## config.mk

```make
export PLATFORM = ihp-sg13g2
export DESIGN_NAME = alu_arbiter
export DESIGN_NICKNAME = d
export VERILOG_FILES = /design/src/rtl/alu_pkg.sv /design/src/rtl/rr_picker.sv /design/src/rtl/alu_arbiter.sv
export SDC_FILE = /design/constraint.sdc
export NUM_CORES = 1
export LEC_CHECK = 0
export BUFFER_PORTS_ARGS = -buffer_cell sg13g2_buf_4
export CORE_AREA = 18 18 525 528
export CTS_CLUSTER_SIZE = 8
export DETAILED_ROUTE_END_ITERATION = 12
export DIE_AREA = 0 0 543 546
export HOLD_SLACK_MARGIN = 0.1
export PLACE_DENSITY = 0.37
export SLEW_MARGIN = 20
export SYNTH_ARGS = -nofsm -noshare
export SYNTH_HDL_FRONTEND = slang
export SYNTH_SLANG_ARGS = --single-unit
```

## constraint.sdc

```tcl
create_clock -name i_clk -period 2.1 [get_ports i_clk]
set_clock_uncertainty 0.1 [all_clocks]
set_input_delay 0.42 -clock i_clk [delete_from_list [all_inputs] [get_ports i_clk]]
set_output_delay 0.42 -clock i_clk [all_outputs]
set_load 0.03 [all_outputs]
```

## src/rtl/alu_pkg.sv

```systemverilog
// Shared opcode definitions and default vector geometry for the ALU arbiter.
package alu_pkg;

    localparam int unsigned DefaultDataWidth  = 32;
    localparam int unsigned DefaultVectorSize = 4;
    localparam int unsigned OpcodeWidth       = 5;

    // Opcodes the downstream vector ALU understands
    typedef enum logic [OpcodeWidth-1:0] {
        OpAdd   = 5'b00001,
        OpSub   = 5'b00010,
        OpMul   = 5'b00011,
        OpAnd   = 5'b01001,
        OpOr    = 5'b01010,
        OpXor   = 5'b01011,
        OpPassA = 5'b10001,
        OpPassB = 5'b10010
    } alu_opcode_e;

    // True when the opcode is one of the defined ALU operations
    function automatic logic is_legal_opcode(input logic [OpcodeWidth-1:0] op);
        logic legal;
        case (op)
            OpAdd, OpSub, OpMul, OpAnd, OpOr, OpXor, OpPassA, OpPassB: legal = 1'b1;
            default:                                                   legal = 1'b0;
        endcase
        return legal;
    endfunction

endpackage

```

## src/rtl/rr_picker.sv

```systemverilog
// Round-robin search: the first requester after the last pointer (wrapping) wins.
module rr_picker #(
    parameter int unsigned NumReq = 4,
    parameter int unsigned IdxW   = $clog2(NumReq)
) (
    input  logic [NumReq-1:0] req_i,
    input  logic [IdxW-1:0]   last_i,
    output logic [NumReq-1:0] grant_o,
    output logic [IdxW-1:0]   idx_o,
    output logic              valid_o
);

    // Scan offsets 1..NumReq from the last pointer; the first hit is kept
    always_comb begin
        int unsigned cand;
        logic [IdxW-1:0] cand_idx;
        grant_o  = '0;
        idx_o    = '0;
        valid_o  = 1'b0;
        cand     = 0;
        cand_idx = '0;
        for (int unsigned k = 1; k <= NumReq; k++) begin
            cand     = (32'(last_i) + k) % NumReq;
            cand_idx = IdxW'(cand);
            if (!valid_o && req_i[cand_idx]) begin
                grant_o[cand_idx] = 1'b1;
                idx_o             = cand_idx;
                valid_o           = 1'b1;
            end
        end
    end

endmodule

```

## src/rtl/alu_arbiter.sv

```systemverilog
// Round-robin arbiter sharing one external vector ALU among NUM_REQ requesters,
// with a single registered response slot (1-cycle latency, full throughput).
// Optional macro ALU_ARBITER_OPCODE_CHECK_EN flags accepted opcodes the ALU
// does not define via o_rsp_err; without it o_rsp_err is tied low.
module alu_arbiter
    import alu_pkg::*;
#(
    parameter int unsigned DATA_WIDTH  = DefaultDataWidth,
    parameter int unsigned VECTOR_SIZE = DefaultVectorSize,
    parameter int unsigned NUM_REQ     = 4
) (
    input  logic                                                i_clk,
    input  logic                                                i_rst,
    input  logic [NUM_REQ-1:0]                                  i_req_valid,
    output logic [NUM_REQ-1:0]                                  o_req_ready,
    input  logic [NUM_REQ-1:0][OpcodeWidth-1:0]                 i_req_opcode,
    input  logic [NUM_REQ-1:0][VECTOR_SIZE-1:0][DATA_WIDTH-1:0] i_req_a,
    input  logic [NUM_REQ-1:0][VECTOR_SIZE-1:0][DATA_WIDTH-1:0] i_req_b,
    output logic [OpcodeWidth-1:0]                              o_alu_opcode,
    output logic [VECTOR_SIZE-1:0][DATA_WIDTH-1:0]              o_alu_a,
    output logic [VECTOR_SIZE-1:0][DATA_WIDTH-1:0]              o_alu_b,
    input  logic [VECTOR_SIZE-1:0][DATA_WIDTH-1:0]              i_alu_result,
    output logic                                                o_rsp_valid,
    input  logic                                                i_rsp_ready,
    output logic [$clog2(NUM_REQ)-1:0]                          o_rsp_id,
    output logic [VECTOR_SIZE-1:0][DATA_WIDTH-1:0]              o_rsp_result,
    output logic                                                o_rsp_err
);

    localparam int unsigned IdW = $clog2(NUM_REQ);

    logic [IdW-1:0]                         last_grant_q, last_grant_d;
    logic                                   rsp_valid_q, rsp_valid_d;
    logic [IdW-1:0]                         rsp_id_q, rsp_id_d;
    logic [VECTOR_SIZE-1:0][DATA_WIDTH-1:0] rsp_result_q, rsp_result_d;

    logic [NUM_REQ-1:0] pick_grant;
    logic [IdW-1:0]     pick_idx;
    logic               pick_valid;
    logic               can_accept;
    logic               accept;

    rr_picker #(
        .NumReq (NUM_REQ),
        .IdxW   (IdW)
    ) u_picker (
        .req_i   (i_req_valid),
        .last_i  (last_grant_q),
        .grant_o (pick_grant),
        .idx_o   (pick_idx),
        .valid_o (pick_valid)
    );

    // Handshake: the slot can take a new result if empty or draining this cycle
    always_comb begin
        can_accept  = !rsp_valid_q || i_rsp_ready;
        o_req_ready = '0;
        if (pick_valid && can_accept && !i_rst) begin
            o_req_ready = pick_grant;
        end
        // The picker only grants valid requesters, so any ready bit is an acceptance
        accept = |(o_req_ready & i_req_valid);
    end

    // Route the granted requester's payload to the ALU; zero when nobody requests
    always_comb begin
        o_alu_opcode = '0;
        o_alu_a      = '0;
        o_alu_b      = '0;
        if (pick_valid) begin
            o_alu_opcode = i_req_opcode[pick_idx];
            o_alu_a      = i_req_a[pick_idx];
            o_alu_b      = i_req_b[pick_idx];
        end
    end

    // Next state for the response slot and the round-robin pointer
    always_comb begin
        last_grant_d = last_grant_q;
        rsp_valid_d  = rsp_valid_q;
        rsp_id_d     = rsp_id_q;
        rsp_result_d = rsp_result_q;
        if (accept) begin
            last_grant_d = pick_idx;
            rsp_valid_d  = 1'b1;
            rsp_id_d     = pick_idx;
            rsp_result_d = i_alu_result;
        end else if (i_rsp_ready) begin
            rsp_valid_d = 1'b0;
        end
    end

    // Response slot and pointer registers; reset leaves requester 0 first in line
    always_ff @(posedge i_clk) begin
        if (i_rst) begin
            last_grant_q <= IdW'(NUM_REQ - 1);
            rsp_valid_q  <= 1'b0;
            rsp_id_q     <= '0;
            rsp_result_q <= '0;
        end else begin
            last_grant_q <= last_grant_d;
            rsp_valid_q  <= rsp_valid_d;
            rsp_id_q     <= rsp_id_d;
            rsp_result_q <= rsp_result_d;
        end
    end

`ifdef ALU_ARBITER_OPCODE_CHECK_EN
    logic rsp_err_q, rsp_err_d;

    // Error flag travels with the result it describes
    always_comb begin
        rsp_err_d = rsp_err_q;
        if (accept) begin
            rsp_err_d = !is_legal_opcode(o_alu_opcode);
        end
    end

    // Error flag register
    always_ff @(posedge i_clk) begin
        if (i_rst) begin
            rsp_err_q <= 1'b0;
        end else begin
            rsp_err_q <= rsp_err_d;
        end
    end

    assign o_rsp_err = rsp_err_q;
`else
    assign o_rsp_err = 1'b0;
`endif

    assign o_rsp_valid  = rsp_valid_q;
    assign o_rsp_id     = rsp_id_q;
    assign o_rsp_result = rsp_result_q;

endmodule

```

==> reports/qor.yml, run 1 <==
yosys:
  ys_ff_latch: 133
  synthCells: 2134
  synth.yosys.seq_area_share_pct: 22.3
  syn_area_sq_mm: 0.0292
  synth_top_area_share_pct: 22.3
  yosys-top-cells-area: "dfrbpq_1, mux2_1, o21ai_1"
  synth_warnings: 1
  syn_avg_cell_area_sq_um: 13.7
  synth.distinct_cells: 29
  yosys.area.top_type: "dfrbpq_1"
timing:
  final.min_clock_period_ns: 2.34
  max_freq_mhz: 427
  worstMarginPinSlew_ns: 0.286
  max_slew_margin_pct: 88.6
  tns_ns: -33.95
  holdWs_ns: 0.172
  fin_crit_sh_pct: 112
  drv_fanout: 1
  fin_ws_ns: -0.244
  hold_viol_final: 0
  slew_viol_final: 0
  rsz0062_at_grt: "yes"
  setup_viol: 261
global_routing:
  antenna_found_initial: 0
  grt_usage_pct: 11.1
  grt_pass1_wl_mm: 328
  grt_pass1_vias: 26200
  grt_max_degree: 17
  grt-ovfl-total: 0
clock_tree:
  htree_levels: 5
  cts_hold_buf: 0
  cts-root-buf: "buf_16"
  clock-sinks: 133
  cts_made_buffers: 49
  cts_buffer_depth: 3
  clkLatencyLatePin_ns: 0.29
  cts_tree: "done"
  clkTransAtPathRegs_ns: 0.02
setup_path:
  startpoint: "i_req_valid[0]"
  cp-endpoint: "o_alu_b[45]"
  crit_path_max_fanout: 8
  crit_type: "input pin to output pin"
  cpMostUsedCell: "buf_16"
  worst_setup_path_end_kind: "output pin"
  slowest_delay_ns: 0.17
  crit_path_cell_trace: "buf_16, o21ai_1, buf_1, nand2b_2, buf_8, buf_16, buf_16, buf_16, buf_2, nand3_1, a21oi_2, a21o_1, buf_8"
  reg2reg_depth: 8
  timing.rr.end: "o_rsp_result[60]"
  r2r_setup_slack_ns: 0.46
  crit_path_start_kind: "input pin"
  slowest_stage: "o21ai_1"
  cp_data_required_time_ns: 1.58
  rr_startpoint: "o_rsp_valid"
  cp_data_arrival_time_ns: 1.82
floorplanning:
  die-area_sq_mm: 0.296
  core-area_sq_mm: 0.257
  taps: 0
  chipWidth_um: 543
  rows: 134
  initial_core_util_pct: 11.4
  die_h_um: 546
  io_pins: 1576
final_layout:
  nFillCells: 17600
  seqCellArea_sq_mm: 0.00652
  syn2layout_area_growth_pct: 132
  final_core_util_pct: 26.4
  drive_gt1_share_pct: 53.8
  fin_nets: 5493
  multiInputGateArea_sq_mm: 0.0196
drt:
  antenna_left: 0
  first_iter_violations: 1625
  wl_mm: 267
  avgViaCountPerCell: 5.84
  first_pass_iters: 5
  routedWlPerCell_um: 61.9
  via_count: 25200
  drc: 0
placement:
  gp_congestion: 0.675
  portBuffers: 1574
  place_ws_ns: -0.683
  dpl.hpwl_mm: 247
power:
  finalPower_uw: 22200
  ir_drop_v: 0.0368
  p_per_area_mw_per_mm2: 327
  p_leak_uw: 12.6
worst_hold_path:
  hp-class: "input pin to flop"
  whs_path_depth: 2
run_status:
  violations: "max-fanout violations, negative setup slack"
  outcome: "finished with violations"
job:
  drv_cap: 0
## registers in the layout (all words and copies together) (netlist names)
signal,count
o_rsp_result,128
last_grant_q,2
o_rsp_id,2
o_rsp_valid,1
## cells by family after synthesis
group | synth area share, %
AOI/OAI and AO/OA | 32.2
and+or+nand+nor | 15.4
buffers and inverters | 13.9
muxes | 16.2
DFF | 22.3
other | 0.0497
## worst min path at each step
stage                            end              from  slack (ns)
CTS                 o_rsp_result[45]  i_alu_result[45]        0.14
floorplan           o_rsp_result[32]  o_rsp_result[32]        0.26
global placement    o_rsp_result[98]  o_rsp_result[98]        0.19
global route        o_rsp_result[43]  i_alu_result[43]        0.13
detailed placement  o_rsp_result[50]  o_rsp_result[50]        0.19
finish                   o_rsp_id[1]             i_rst        0.17
## synth_stat cells, drive strengths merged
cell type and instances:
nand2b 7, nor2b 2, mux2 261, tiehi 1
o21ai 397, and4 1, a22oi 1, inv 2
tielo 1, and2 1, and3 2, nor3 1
nor2 7, or2 3, dfrbpq 133, a21oi 271
nand3 263, buf 260, nand2 258, a21o 262
## power by group
group | switching (uW) | internal (uW) | total (uW)
combinational | 6290 | 7460 | 13700
sequential | 101 | 3690 | 3790
clock | 1230 | 3380 | 4630
total | 7620 | 14500 | 22200
## repair_timing
action / CTS / global route
endpoints found under the setup margin: 261 / 262
pin swaps: 192 / 118
setup buffers: 69 / 59
gates resized for setup: 656 / 283
## through the flow
| stage | std cells | instance area, sq um |
|---|---|---|
| 2_1_floorplan | 2266 | 30200 |
| 3_3_place_gp | 4153 | 56500 |
| 3_5_place_dp | 4162 | 56600 |
| 4_1_cts | 4264 | 64600 |
| 6_report | 4318 | 67800 |
| 5_1_grt | 4317 | 67800 |
## cells in the final DEF, fill, tap and decap left out, types with 131 or more instances in the layout
cell type	n
buf_1	242
o21ai_1	397
buf_8	361
dfrbpq_1	131
tiehi	133
nand3_1	263
buf_16	201
mux2_1	229
a21oi_2	145
buf_4	1399
a21o_1	192
nand2_1	258
## layer usage
metal | share of wire (%) | GRT usage, % | wire length [um]
Metal5 | 0.56 | 0.267 | 1480
Metal4 | 2.8 | 0.487 | 7360
Metal3 | 54 | 21.5 | 144000
Metal2 | 43 | 22.1 | 114000
## layout make-up
class	count	area share, %
clock buffers	49	3.28
flip-flops and latches	133	9.62
diodes	1	0.00803
inverters	2	0.0241
tie cells	134	1.43
repair buffers	2257	56.7
clock inverters	5	0.0402
multi-input cells	1737	28.9
## critical path: cells and delay by family
family	cells	cell delay, ns
buf+inv	8	0.69
simple gates	2	0.23
compound gates	3	0.47
Note: power is estimated with default switching activity, not from simulation.
==> run 2, diff against run 1 <==
Settings changed: BUFFER_PORTS_ARGS -buffer_cell sg13g2_buf_4 to not set, CORE_AREA 18 18 525 528 to 24 24 512 515, DIE_AREA 0 0 543 546 to 0 0 536 539, DONT_BUFFER_PORTS set to 1, PLACE_DENSITY 0.37 to 0.31.
==> run 2 against run 1 <==
Clock power is 2% lower. Critical path type is now flop to output pin. The run still ends with max-fanout violations, negative setup slack unresolved. Sequential power increased by 7.7%. Sequential share of layout area rose by 6.0 points. Flip-flop and latch count did not move. Setup slack lost 0.12 ns. First-iteration DRC count up 27%. Die area shrank 2.6%. Highest routed layer unchanged.
==> reports/qor.yml, run 2 (synthesis results as in run 1) <==
run_status:
  outcome: "finished with violations"  # unchanged
  violations: "max-fanout violations, negative setup slack"  # unchanged
timing:
  tns_ns: -62.51  # was -33.95 ns
  fin_ws_ns: -0.369  # was -0.244 ns
  rsz0062_at_grt: "yes"  # unchanged
  worstMarginPinSlew_ns: 0.354  # was 0.286 ns
  max_slew_margin_pct: 85.9  # was 88.6%
  slew_viol_final: 0  # unchanged
  drv_fanout: 1  # unchanged
  max_freq_mhz: 405  # was 427 MHz
  final.min_clock_period_ns: 2.47  # was 2.34 ns
  hold_viol_final: 0  # unchanged
  fin_crit_sh_pct: 118  # was 112%
  setup_viol: 262  # was 261
clock_tree:
  clkLatencyLatePin_ns: 0.28  # was 0.29 ns
  clock-sinks: 133  # unchanged
  clkTransAtPathRegs_ns: 0.02  # about the same
  cts_made_buffers: 49  # unchanged
  cts_buffer_depth: 3  # unchanged
  htree_levels: 5  # unchanged
  cts-root-buf: "buf_16"  # unchanged
  cts_tree: "done"  # unchanged
global_routing:
  grt_max_degree: 17  # unchanged
  antenna_found_initial: 12  # was 0
  grt_pass1_vias: 20000  # was 26.2k
  grt-ovfl-total: 0  # unchanged
  grt_usage_pct: 10.6  # was 11.1%
  grt_pass1_wl_mm: 297  # was 328 mm
floorplanning:
  die_h_um: 539  # was 546 um
  taps: 0  # unchanged
  initial_core_util_pct: 12.3  # was 11.4%
  chipWidth_um: 536  # was 543 um
  io_pins: 1576  # unchanged
  core-area_sq_mm: 0.238  # was 0.257 sq mm
  die-area_sq_mm: 0.289  # was 0.296 sq mm
  rows: 129  # was 134
drt:
  drc: 0  # unchanged
  first_pass_iters: 4  # was 5
  wl_mm: 250  # was 267 mm
  avgViaCountPerCell: 7.14  # was 5.84
  via_count: 20500  # was 25.2k
  first_iter_violations: 2057  # was 1625
  antenna_left: 0  # unchanged
  routedWlPerCell_um: 87.0  # was 61.9 um
placement:
  place_ws_ns: -0.668  # was -0.683 ns
  gp_congestion: 0.760  # was 0.675
  portBuffers: 0  # was 1574
  dpl.hpwl_mm: 232  # was 247 mm
final_layout:
  mostFrequentLayoutCell: "o21ai_1"  # was buf_4
  syn2layout_area_growth_pct: 42.7  # was 132%
  drive_gt1_share_pct: 26.6  # was 53.8%
  layout.cells.most_common_list: "o21ai_1, buf_8, nand3_1, buf_1, nand2_1"  # was buf_4, o21ai_1, buf_8
  nFillCells: 17400  # was 17.6k
  largest_reg_flops: 128  # unchanged
  final_core_util_pct: 17.5  # was 26.4%
  fin_nets: 4041  # was 5493
setup_path:
  crit_path_start_kind: "flop"  # was input pin
  r2r_setup_slack_ns: 0.41  # was 0.46 ns
  crit_path_max_fanout: 7  # was 8
  cp_data_arrival_time_ns: 1.95  # was 1.82 ns
  crit_type: "flop to output pin"  # was input pin to output pin
  cp_data_required_time_ns: 1.58  # about the same
  worst_setup_path_end_kind: "output pin"  # unchanged
worst_hold_path:
  hp-class: "input pin to flop"  # unchanged
job:
  drv_cap: 0  # unchanged
power:
  p_per_area_mw_per_mm2: 451  # was 327 mW/mm^2
  ir_drop_v: 0.00682  # was 0.0368 V
  finalPower_uw: 18800  # was 22200 uW
  p_leak_uw: 12.6  # about the same
[run 2: cell count changes in the layout (fill, tap and decap cells not counted), sizes merged]
| cell | previous run | this run |
|---|---|---|
| dlygate4sd3 | 0 | 6 |
| antennanp | 1 | 5 |
| buf | 2306 | 848 |
[run 2: power breakdown]
part / switching [uW] / total (uW) / internal (uW)
logic: 5560 / 10200 / 4600
registers: 388 / 4080 / 3690
clock network: 1160 / 4560 / 3380
total: 7110 / 18800 / 11700
[run 2: layout make-up]
class | count | area [sq um] | share of cell area (%)
clock buffers | 49 | 2220 | 5.33
clock inverters | 5 | 27.2 | 0.0653
inverters | 2 | 12.7 | 0.0305
tie cells | 134 | 973 | 2.33
flip-flops and latches | 133 | 6520 | 15.6
diodes | 5 | 27.2 | 0.0653
multi-input cells | 1737 | 19000 | 45.5
repair buffers | 805 | 12900 | 31.0
[run 2: critical path, stage by stage, from the launching register on]
cell and delay (ns):
dfrbpq_2 0.19, buf_2 0.08, inv_2 0.03, a21o_2 0.15
nor2_2 0.13, buf_8 0.13, buf_16 0.07, buf_16 0.06
buf_16 0.06, buf_16 0.06, buf_16 0.07, buf_16 0.07
buf_16 0.07, buf_1 0.07, mux2_1 0.16, a21o_2 0.16
buf_8 0.09
[run 2: layer usage]
metal | track usage [%] | routed length (um) | vias to the layer above
Metal2 | 21.0 | 103000 | 10400
Metal4 | 0.922 | 11700 | 55
Metal5 | 0.211 | 1010 | -
Metal1 | - | - | 9128
Metal3 | 20.3 | 133000 | 942
[run 2: per-stage QoR]
stage / hold slack [ns] / std cells / cell area [sq um]
after floorplan: 0.261 / 2266 / 30200
after global placement: 0.286 / 2745 / 37300
after detailed placement: 0.289 / 2750 / 37400
after CTS: 0.100 / 2845 / 40900
after global routing: 0.101 / 2870 / 41700
final: 0.128 / 2870 / 41700
[run 2: final timing paths]
path                startpoint           endpoint  cells past startpoint
max            last_grant_q[1]         o_alu_b[3]                     16
min           i_alu_result[74]   o_rsp_result[74]                      2
max reg2reg        o_rsp_valid   o_rsp_result[23]                      9
min reg2reg  o_rsp_result[127]  o_rsp_result[127]                      2
[run 2: what timing repair did]
item,in CTS,in global routing
hold buffers,6,0
pin swaps,80,85
setup buffers,39,22
gates resized for setup,221,133
hold endpoints to repair,7,0
gates cloned,0,0
setup endpoints to repair,261,262
